### src/rtl/pt_loader.sv
// Page-table loader: copies ENTRIES consecutive memory words into the
// special-register page table at SR_BASE.., one read then one SR write each.
// Optional feature macro: PT_LOADER_CHKSUM_EN (running XOR of loaded words).
// Ports:
//   i_clk, i_rst_n                 clock, async active-low reset
//   i_start, i_base_addr           load request and memory address of entry 0
//   o_busy, o_done, o_err          status: in progress, done pulse, sticky abort
//   o_mem_req/addr, i_mem_ack/data/err   memory read handshake
//   o_sr_addr/data/we              special-register write port
//   o_pag_block                    paging inhibit (mirrors o_busy)
//   o_checksum                     XOR of loaded entries (0 when feature off)
module pt_loader #(
  parameter int unsigned ENTRIES = 16,
  parameter logic [15:0] SR_BASE = 16'h200
) (
  input  logic        i_clk,
  input  logic        i_rst_n,
  input  logic        i_start,
  input  logic [23:0] i_base_addr,
  output logic        o_busy,
  output logic        o_done,
  output logic        o_err,
  output logic        o_mem_req,
  output logic [23:0] o_mem_addr,
  input  logic        i_mem_ack,
  input  logic [15:0] i_mem_data,
  input  logic        i_mem_err,
  output logic [15:0] o_sr_addr,
  output logic [15:0] o_sr_data,
  output logic        o_sr_we,
  output logic        o_pag_block,
  output logic [15:0] o_checksum
);

  localparam int unsigned IDX_W  = (ENTRIES > 1) ? $clog2(ENTRIES) : 1;
  localparam int unsigned ADDR_W = 24;
  localparam int unsigned DATA_W = 16;
  localparam logic [IDX_W-1:0] LAST_IDX = IDX_W'(ENTRIES - 1);

  typedef enum logic [1:0] {IDLE, FETCH, WRITE, DONE} state_t;

  state_t              state_q, state_d;
  logic [IDX_W-1:0]    idx_q, idx_d;
  logic [ADDR_W-1:0]   base_q, base_d;
  logic [DATA_W-1:0]   word_q, word_d;
  logic                err_d;

  // Next-state and datapath update
  always_comb begin
    state_d = state_q;
    idx_d   = idx_q;
    base_d  = base_q;
    word_d  = word_q;
    err_d   = o_err;
    case (state_q)
      IDLE: begin
        if (i_start) begin
          base_d  = i_base_addr;
          idx_d   = '0;
          err_d   = 1'b0;
          state_d = FETCH;
        end
      end
      FETCH: begin
        if (i_mem_ack) begin
          if (i_mem_err) begin
            err_d   = 1'b1;
            state_d = IDLE;
          end else begin
            word_d  = i_mem_data;
            state_d = WRITE;
          end
        end
      end
      WRITE: begin
        if (idx_q == LAST_IDX) begin
          state_d = DONE;
        end else begin
          idx_d   = idx_q + IDX_W'(1);
          state_d = FETCH;
        end
      end
      DONE:    state_d = IDLE;
      default: state_d = IDLE;
    endcase
  end

  // State, datapath and registered outputs; outputs are decoded from the
  // next state so they line up with the state they describe.
  always_ff @(posedge i_clk or negedge i_rst_n) begin
    if (!i_rst_n) begin
      state_q    <= IDLE;
      idx_q      <= '0;
      base_q     <= '0;
      word_q     <= '0;
      o_busy     <= 1'b0;
      o_done     <= 1'b0;
      o_err      <= 1'b0;
      o_mem_req  <= 1'b0;
      o_mem_addr <= '0;
      o_sr_we    <= 1'b0;
      o_sr_addr  <= '0;
      o_sr_data  <= '0;
    end else begin
      state_q    <= state_d;
      idx_q      <= idx_d;
      base_q     <= base_d;
      word_q     <= word_d;
      o_busy     <= (state_d != IDLE);
      o_done     <= (state_d == DONE);
      o_err      <= err_d;
      o_mem_req  <= (state_d == FETCH);
      o_mem_addr <= base_d + ADDR_W'(idx_d);
      o_sr_we    <= (state_d == WRITE);
      o_sr_addr  <= SR_BASE + DATA_W'(idx_d);
      o_sr_data  <= word_d;
    end
  end

  assign o_pag_block = o_busy;

`ifdef PT_LOADER_CHKSUM_EN
  logic [DATA_W-1:0] chk_d;

  // Running XOR: cleared on an accepted start, folded on each good read
  always_comb begin
    chk_d = o_checksum;
    if (state_q == IDLE && i_start) begin
      chk_d = '0;
    end else if (state_q == FETCH && i_mem_ack && !i_mem_err) begin
      chk_d = o_checksum ^ i_mem_data;
    end
  end

  always_ff @(posedge i_clk or negedge i_rst_n) begin
    if (!i_rst_n) begin
      o_checksum <= '0;
    end else begin
      o_checksum <= chk_d;
    end
  end
`else
  assign o_checksum = '0;
`endif

endmodule

### config.mk
export PLATFORM = ihp-sg13g2
export DESIGN_NAME = pt_loader
export DESIGN_NICKNAME = d
export VERILOG_FILES = /design/src/rtl/pt_loader.sv
export SDC_FILE = /design/constraint.sdc
export NUM_CORES = 1
export LEC_CHECK = 0
export BUFFER_PORTS_ARGS = -buffer_cell sg13g2_buf_2
export CELL_PAD_IN_SITES_DETAIL_PLACEMENT = 0
export CELL_PAD_IN_SITES_GLOBAL_PLACEMENT = 1
export CORE_MARGIN = 20
export CORE_UTILIZATION = 44
export CTS_CLUSTER_SIZE = 6
export DETAILED_ROUTE_END_ITERATION = 10
export PLACE_DENSITY_LB_ADDON = 0.1
export SETUP_SLACK_MARGIN = 0.02
export SLEW_MARGIN = 20
export SYNTH_ARGS = -nofsm -noshare
export SYNTH_HDL_FRONTEND = slang
export SYNTH_SLANG_ARGS = --single-unit
### constraint.sdc
create_clock -name i_clk -period 3.93 [get_ports i_clk]
set_input_delay 0 -clock i_clk [delete_from_list [all_inputs] [get_ports i_clk]]
set_output_delay 0 -clock i_clk [all_outputs]
set_load 0.1 [all_outputs]
==> results.cfg, run 1 <==
[synth]
yosys_warnings = 1
synth_most_common_cell = dfrbpq_1
syn_area_per_cell_um2 = 20.6
ys_seq_elements = 76
synth_flop_cell = dfrbpq_1
yosysUniqueCellTypes = 38
synth_top_area_frac = 0.597
synthTopCellsByArea = dfrbpq_1 (60%), mux2_1 (9.6%), buf_1 (3.6%)
synthCells = 302
yosysSeqAreaShare = 0.597
ys_top_cells_by_count = dfrbpq_1 (76), mux2_1 (33), buf_1 (31)
synthesis.area_um2 = 6240
synth_area_leader_cell = dfrbpq_1

[floorplan]
ios = 123
row_count = 30
start_util = 0.464
die_area_um2 = 25300
coreArea_um2 = 13400
dieWidth_um = 159
taps = 0
die-height_um = 159

[min_path]
hold_path_class = primary input to register
min_path_cells = 4
hp-start = i_start
min_delay_worst_endpoint = o_err

[setup_path]
crit_path_max_incr_delay_ns = 0.25
crit_path_end_kind = register
worst_setup_path_start_kind = register
slowest_stage = buf_1
path_class = register to register
cp_cell_sequence = buf_1 > nor2_2 > buf_1 > buf_1 > buf_1 > nand3_1 > and2_1 > nand2b_1 > nor4_2 > nand3_1 > xnor2_1
rr_startpoint = state_q[0]
cp_max_fo = 8
path_common_cell = buf_1
cp.depth = 11
r2r_slack_ns = 1.77
timing.rr.end = o_mem_addr[16]
cp.required_ns = 4.14
critPathBufInv = 4
critPathArrivalTime_ns = 2.37
ff2ff_path_depth = 11
path_delay_family = simple AND/OR/NAND/NOR gates

[power]
p_total_uw = 3150
p_leak_uw = 0.390
power_density_nw_per_um2 = 380
ir_drop_uv = 9440

[place]
place_congestion = 0.541
dp_slack_ns = 1.77
place_hpwl_um = 9540
numPortBuffers = 95

[routing]
drc = 0
detail-route-antenna-nets = 0
firstDrtPassIters = 4
drt_wl_total_um = 12300
wl_per_cell_um = 26.0
vias_per_cell = 5.46
drt_iter0_drc = 83
vias = 2587

[finish]
syn_to_final_growth_pct = 32.8
fin_nets = 517
drive_gt1_frac = 0.266
fillers = 647
antenna_cells = 0
seq_area_um2 = 3720
multi_input_area_um2 = 2160

[clock_tree]
cts_buffers = 17
clk_pin_slew_ns = 0.03
ctsResizeCount = 0
insertion_delay_ns = 0.33
clock_sinks = 76
post-cts-setup-buffers = 0
postCtsHoldBufs = 44
cts_tree = done
root_buffer = buf_4
ctsHtreeMaxLevel = 4
cts_buffer_depth = 2

[grt]
grt_usage = 0.0676
grt_max_degree = 17
grt_pass1_vias = 2776
grt_antenna_before_repair = 0
grt_first_pass_wirelength_um = 19100
overflow = 0

[timing]
fin_ws_ns = 1.77
fin_hold_ws_ns = 0.0318
fmax_mhz = 462
finalSetupViolCount = 0
fanout_violations = 1
post-route-period-util = 0.551
fin_crit_ns = 2.16
slew_headroom = 0.765
hold_viol_final = 0
skew_ns = 0.00700
rsz0062_at_grt = false
maxSlewViolCount = 0
worst-slew-pin-transition_ns = 0.590
fin_setup_tns_ns = 0

[flow_run]
drv_cap = 0

[outcome]
violations = max-fanout violations
status = finished, violations left
[state kept, by name, summed over array words and instances, names as in the netlist]
name and count:
base_q 24, o_mem_addr 24, word_q 16, idx_q 3, o_sr_addr 2, state_q 2, o_busy 1, o_done 1
o_err 1, o_mem_req 1, o_sr_we 1
[report_power, final]
group	internal, uW	total, uW	switching, uW
combinational	290	1180	890
clock	309	506	197
sequential	1400	1460	63.5
total	2000	3150	1150
[area by class of cell]
cell class                 count  area share
inverter                      10     0.00657
timing repair buffer         160       0.209
tie                           28      0.0245
multi-input combinational    179       0.260
clock buffer                  17      0.0473
clock inverter                 4     0.00263
sequential                    76       0.449
[worst max path at each step]
stage	from	endpoint	slack (ns)
6_report	state_q[0]	o_mem_addr[16]	1.77
4_1_cts	state_q[0]	o_mem_addr[16]	1.75
3_3_place_gp	state_q[0]	o_mem_addr[16]	1.88
3_5_place_dp	state_q[0]	o_mem_addr[16]	1.77
5_1_grt	state_q[0]	o_mem_addr[16]	1.56
2_1_floorplan	idx_q[0]	o_mem_addr[19]	2.04
[metrics by stage]
step / utilization / instance area, um^2 / cells
2_1_floorplan: - / 6420 / 328
3_3_place_gp: 0.532 / 7150 / 409
3_5_place_dp: 0.532 / 7150 / 409
4_1_cts: 0.616 / 8280 / 474
5_1_grt: 0.616 / 8280 / 474
6_report: 0.616 / 8280 / 474
[logic make-up after synthesis]
family / synth area share
other: 0.00233
AND/OR/NAND/NOR: 0.135
AO/OA/AOI/OAI: 0.0556
flip-flops: 0.597
buffers and inverters: 0.0547
multiplexers: 0.109
XOR/XNOR: 0.0466
[routing by layer]
layer	up-vias	global-route usage	part of all wire	wire (um)
Metal5	-	0	0.0011	14
Metal4	2	0	0.0057	70
Metal3	34	0.113	0.46	5680
Metal2	1164	0.163	0.53	6570
Metal1	1387	-	-	-
[cells in the final DEF, fill, tap and decap left out, types with 12 or more instances in the layout]
cell type,n
nand2_1,16
o21ai_1,13
xnor2_1,12
buf_2,95
a21oi_1,15
mux2_1,33
nand3_1,13
dlygate4sd3_1,44
tielo,27
buf_1,21
dfrbpq_1,76
nor2_1,15
inv_1,14
buf_8,16
[tightest hold or removal path: stages]
cell and delay (ns):
buf_2 0.08, nand2b_2 0.08, a21oi_1 0.08, nor2_1 0.05
Note: power is estimated with default switching activity, not from simulation.
==> run 2, diff against run 1 <==
--- a/config.mk
+++ b/config.mk
@@ -5,11 +5,12 @@
 export SDC_FILE = /design/constraint.sdc
 export NUM_CORES = 1
 export LEC_CHECK = 0
+export ABC_AREA = 1
 export BUFFER_PORTS_ARGS = -buffer_cell sg13g2_buf_2
 export CELL_PAD_IN_SITES_DETAIL_PLACEMENT = 0
 export CELL_PAD_IN_SITES_GLOBAL_PLACEMENT = 1
 export CORE_MARGIN = 20
-export CORE_UTILIZATION = 44
+export CORE_UTILIZATION = 40
 export CTS_CLUSTER_SIZE = 6
 export DETAILED_ROUTE_END_ITERATION = 10
 export PLACE_DENSITY_LB_ADDON = 0.1
==> constraint.sdc (replaced) <==
create_clock -name i_clk -period 2.2 [get_ports i_clk]
set_input_delay 0 -clock i_clk [delete_from_list [all_inputs] [get_ports i_clk]]
set_output_delay 0 -clock i_clk [all_outputs]
set_load 0.1 [all_outputs]
==> results.cfg, run 2 <==
[grt]
grt_pass1_vias = 3139
grt_first_pass_wirelength_um = 20200
grt_usage = 0.0692
grt_max_degree = 17
grt_antenna_before_repair = 0
overflow = 0

[synth]
synth_flop_cell = dfrbpq_1
synth_top_area_frac = 0.614
ys_top_cells_by_count = dfrbpq_1 (76), inv_1 (39), buf_1 (34)
synth_area_leader_cell = dfrbpq_1
yosysUniqueCellTypes = 24
synthesis.area_um2 = 6060
synthCells = 331
ys_seq_elements = 76
synth_comb_area_leader = simple AND/OR/NAND/NOR gates
yosysSeqAreaShare = 0.614
synth-xor-area-share = 0.0383
synth_compound_area_frac = 0.0583
yosys_warnings = 1
synthMuxAreaShare = 0.0539
synth_simple_gate_area_share = 0.154
syn_area_per_cell_um2 = 18.3
synthTopCellsByArea = dfrbpq_1 (61%), mux2_1 (5.4%), buf_1 (4.1%)
synth_most_common_cell = dfrbpq_1

[timing]
fin_crit_ns = 2.36
finalSetupViolCount = 7
maxSlewViolCount = 0
hold_viol_final = 0
fin_ws_ns = -0.163
skew_ns = 0.00658
worst-slew-pin-transition_ns = 0.236
fanout_violations = 1
fin_hold_ws_ns = 0.0241
slew_headroom = 0.906
post-route-period-util = 1.07
fmax_mhz = 423
rsz0062_at_grt = true

[place]
numPortBuffers = 95
place_congestion = 0.538
dp_slack_ns = -0.111
place_hpwl_um = 9820

[clock_tree]
clk_pin_slew_ns = 0.03
ctsHtreeMaxLevel = 4
cts_tree = done
insertion_delay_ns = 0.33
cts_buffers = 17
root_buffer = buf_4
clock_sinks = 76
cts_buffer_depth = 2

[min_path]
hold_path_class = primary input to register
hp-start = i_base_addr[18]

[routing]
wl_per_cell_um = 22.3
dr_wl_metal3_um = 5560
detail-route-antenna-nets = 0
drt_wl_total_um = 13400
vias_per_cell = 4.86
firstDrtPassIters = 4
vias = 2919
wl_metal2_um = 7560
drt_iter0_drc = 106
drc = 0
wl_metal4_um = 312

[finish]
fillers = 752
drive_gt1_frac = 0.260
largest_registers = base_q x24, o_mem_addr x24, word_q x16
layout_commonest_cell = buf_1
fin_nets = 633
antenna_cells = 0
mostFrequentLayoutCells = buf_1 (111), buf_2 (105), dfrbpq_1 (70), inv_1 (43), dlygate4sd3_1 (41)
syn_to_final_growth_pct = 47.7
final_core_util = 0.622

[setup_path]
ff2ff_path_depth = 28
cp.required_ns = 2.42
crit_path_end_kind = register
critPathArrivalTime_ns = 2.58
slowest_stage = dfrbpq_2
rr_startpoint = state_q[0]
crit_start = state_q[0]
worst_setup_path_start_kind = register
crit_path_max_incr_delay_ns = 0.20
r2r_slack_ns = -0.16
timing.rr.end = base_q[0]
path_common_cell = buf_1
cp_max_fo = 4
path_class = register to register
cp-endpoint = base_q[0]

[floorplan]
die-height_um = 163
taps = 0
ios = 123
dieWidth_um = 163
row_count = 31
coreArea_um2 = 14400
die_area_um2 = 26600
start_util = 0.421

[power]
p_leak_uw = 0.405
ir_drop_uv = 8620
power_density_nw_per_um2 = 707

[outcome]
violations = max-fanout violations, negative setup slack
status = finished, violations left

[flow_run]
drv_cap = 0
[run 2: cell count changes after synthesis, sizes merged, moves of 6 or more]
| cell | previous run | this run |
|---|---|---|
| nand2 | 16 | 31 |
| nand2b | 5 | 23 |
| nand4 | 3 | 9 |
| xor2 | 8 | 1 |
| o21ai | 13 | 27 |
| inv | 10 | 39 |
| mux2 | 37 | 18 |
[run 2: cell families after synthesis]
group                  Yosys count
multiplexers                    18
buffers and inverters           75
flip-flops                      76
other                            2
AND/OR/NAND/NOR                105
AO/OA/AOI/OAI                   39
XOR/XNOR                        16
[run 2: how the worst min path moves through the flow]
stage	endpoint	cells after the start
after floorplan	base_q[0]	0
after global placement	word_q[3]	2
after detailed placement	word_q[5]	2
after CTS	base_q[18]	3
after global routing	base_q[18]	3
final	base_q[18]	3
[run 2: metrics by stage]
stage | setup TNS (ns) | power (uW) | cells | instance area, um^2
after detailed placement | -0.403 | 5190 | 477 | 7350
after floorplan | -0.513 | 4630 | 357 | 6310
final | -0.627 | 6330 | 601 | 8960
after CTS | -0.128 | 6340 | 593 | 8850
after global routing | -2.42 | 6600 | 601 | 8960
after global placement | -0.258 | 5170 | 477 | 7350
[run 2: layout make-up]
class	instances	area [um^2]	share of cell area
flip-flops and latches	76	3730	0.417
repair buffers	248	2390	0.266
multi-input cells	178	1930	0.215
clock buffers	28	472	0.0527
inverters	39	212	0.0237
tie cells	28	203	0.0227
clock inverters	4	21.8	0.00243
[run 2: worst max-delay path, delay by kind of cell (launching register included)]
kind                   cells  cell delay [ns]
and+or+nand+nor            2             0.16
buffers and inverters     25             1.75
DFF                        1             0.20
AOI/OAI and AO/OA          1             0.16
[run 2: report_power, final]
part	switching (uW)	internal [uW]
combinational	1950	686
sequential	113	2580
clock	383	609
[run 2: layer usage]
metal,track usage,vias to the layer above,share of wire
Metal4,0.000861,0,0.023
Metal5,0,-,0
Metal1,-,1599,-
Metal2,0.177,1282,0.56
Metal3,0.107,38,0.41
[run 2: timing repair]
| action | 4_1_cts | 5_1_grt |
|---|---|---|
| hold buffers | 41 | 0 |
| resized for setup | 7 | 11 |
| setup buffers | 43 | 9 |
| cloned | 0 | 0 |
| hold endpoints to repair | 50 | 0 |
| endpoints found under the setup margin | 6 | 11 |
| pin swaps | 10 | 13 |
==> run 3, diff against run 2 <==
--- a/config.mk
+++ b/config.mk
@@ -13,7 +13,8 @@
 export CORE_UTILIZATION = 40
 export CTS_CLUSTER_SIZE = 6
 export DETAILED_ROUTE_END_ITERATION = 10
-export PLACE_DENSITY_LB_ADDON = 0.1
+export GPL_TIMING_DRIVEN = 0
+export PLACE_DENSITY = 0.84
 export SETUP_SLACK_MARGIN = 0.02
 export SLEW_MARGIN = 20
 export SYNTH_ARGS = -nofsm -noshare
==> results.cfg, run 3 (synthesized netlist as in run 2, its figures left out) <==
[outcome]
status = finished, violations left
violations = max-fanout violations, negative setup slack

[floorplan]
die_area_um2 = 26600
die-height_um = 163
taps = 0
row_count = 31
start_util = 0.421
ios = 123
dieWidth_um = 163
coreArea_um2 = 14400

[clock_tree]
ctsHtreeMaxLevel = 4
cts_tree = done
clk_pin_slew_ns = 0.03
cts_buffer_depth = 2
insertion_delay_ns = 0.33
clock_sinks = 76
cts_buffers = 17
root_buffer = buf_4

[timing]
fin_hold_ws_ns = 0.0256
rsz0062_at_grt = true
fmax_mhz = 405
worst-slew-pin-transition_ns = 0.238
maxSlewViolCount = 0
hold_viol_final = 0
finalSetupViolCount = 8
fin_ws_ns = -0.266
fanout_violations = 1
fin_crit_ns = 2.47
skew_ns = 0.00490
post-route-period-util = 1.12
slew_headroom = 0.905

[grt]
grt_pass1_vias = 3246
grt_first_pass_wirelength_um = 21200
overflow = 0
grt_usage = 0.0719
grt_max_degree = 17
grt_antenna_before_repair = 0

[finish]
multi_input_area_um2 = 1930
largest_registers = base_q x24, o_mem_addr x24, word_q x16
seq_area_um2 = 3730
layout_commonest_cell = buf_1
mostFrequentLayoutCells = buf_1 (115), buf_2 (110), dfrbpq_1 (70), inv_1 (42), dlygate4sd3_1 (42)
fillers = 719
syn_to_final_growth_pct = 52.0
fin_nets = 650
drive_gt1_frac = 0.272
antenna_cells = 0
final_cell_area_um2 = 9220

[routing]
drt_wl_total_um = 14200
firstDrtPassIters = 4
drt_iter0_drc = 178
detail-route-antenna-nets = 0
drc = 0
vias_per_cell = 5.02
vias = 3095
wl_per_cell_um = 23.0

[setup_path]
crit_path_end_kind = register
worst_setup_path_start_kind = register
critPathArrivalTime_ns = 2.68
path_class = register to register
cp.required_ns = 2.42
cp_max_fo = 4

[power]
pwr-share-comb = 0.423
p_leak_uw = 0.399
pwr-share-clk = 0.153
power_density_nw_per_um2 = 692
p_total_uw = 6380
ir_drop_uv = 8680
switching_share = 0.387
p_sw_uw = 2470
cell_internal_pwr_uw = 3910
power_frac_seq = 0.424

[flow_run]
drv_cap = 0

[place]
numPortBuffers = 95
dp_slack_ns = -0.743
place_hpwl_um = 9730
place_congestion = 0.552
placed_cell_area_um2 = 7310

[min_path]
hold_path_class = primary input to async pin
-- run 3: final cells by class --
type                    count  share of cell area
clock buffers              27              0.0504
flip-flops and latches     76               0.405
clock inverters             4             0.00236
plain buffers              36              0.0309
tie cells                  28              0.0221
multi-input cells         178               0.209
repair buffers            229               0.256
inverters                  39              0.0232
-- run 3: final timing paths --
check                                 from             end  slack, ns  depth (start not counted)
min in group i_clk                 i_start        idx_q[2]       0.03                          4
worst min register to register  word_q[14]      word_q[14]       0.32                          1
worst min-delay path               i_rst_n       word_q[8]       0.03                          2
worst max register to register  state_q[0]  o_mem_addr[22]      -0.27                         21
worst max-delay path            state_q[0]  o_mem_addr[22]      -0.27                         21
max in group asynchronous          i_rst_n       word_q[5]       1.35                          5
-- run 3: metal layers --
layer / wire, um / vias to the layer above / GRT usage
Metal5: 0 / - / 0
Metal4: 600 / 0 / 0.00258
Metal3: 5760 / 81 / 0.108
Metal2: 7850 / 1379 / 0.187
Metal1: - / 1635 / -
-- run 3: stage by stage --
stage,setup TNS (ns),std cells,util
final,-1.57,617,0.640
after global routing,-3.04,617,0.640
after CTS,-1.83,615,0.629
after detailed placement,-6.16,471,0.508
after global placement,-3.24,452,0.498
after floorplan,-0.513,357,-
-- run 3: worst max-delay path, cell delays in order (launching register included) --
cell and delay (ns):
dfrbpq_2 0.20, nor2_2 0.07, nand2_2 0.08, buf_1 0.08, buf_2 0.08, nand2b_1 0.04, o21ai_1 0.10, inv_1 0.08
nand2_2 0.06, o21ai_1 0.11, nand2_1 0.07, nand3_1 0.06, nand4_1 0.09, buf_2 0.11, nor3_2 0.11, nand4_1 0.19
nor3_2 0.13, nand4_1 0.18, nor3_2 0.22, nand4_1 0.17, nand2_1 0.07, nand2_1 0.04
-- run 3: power by group through the flow --
stage          Sequential, uW  Clock, uW  Combinational (uW)
2_1_floorplan            3960          0                 673
3_3_place_gp             2710          0                2390
3_5_place_dp             2720          0                2420
4_1_cts                  2700        996                2610
5_1_grt                  2740       1060                2840
6_report                 2700        975                2700
-- run 3: timing repair --
action                     4_1_cts  5_1_grt
setup endpoints to repair       17       18
setup buffers                   73       20
hold buffers                    41        1
gates cloned                     0        0
resized for setup               12       29
hold endpoints to repair        50        1
pin swaps                       20       29
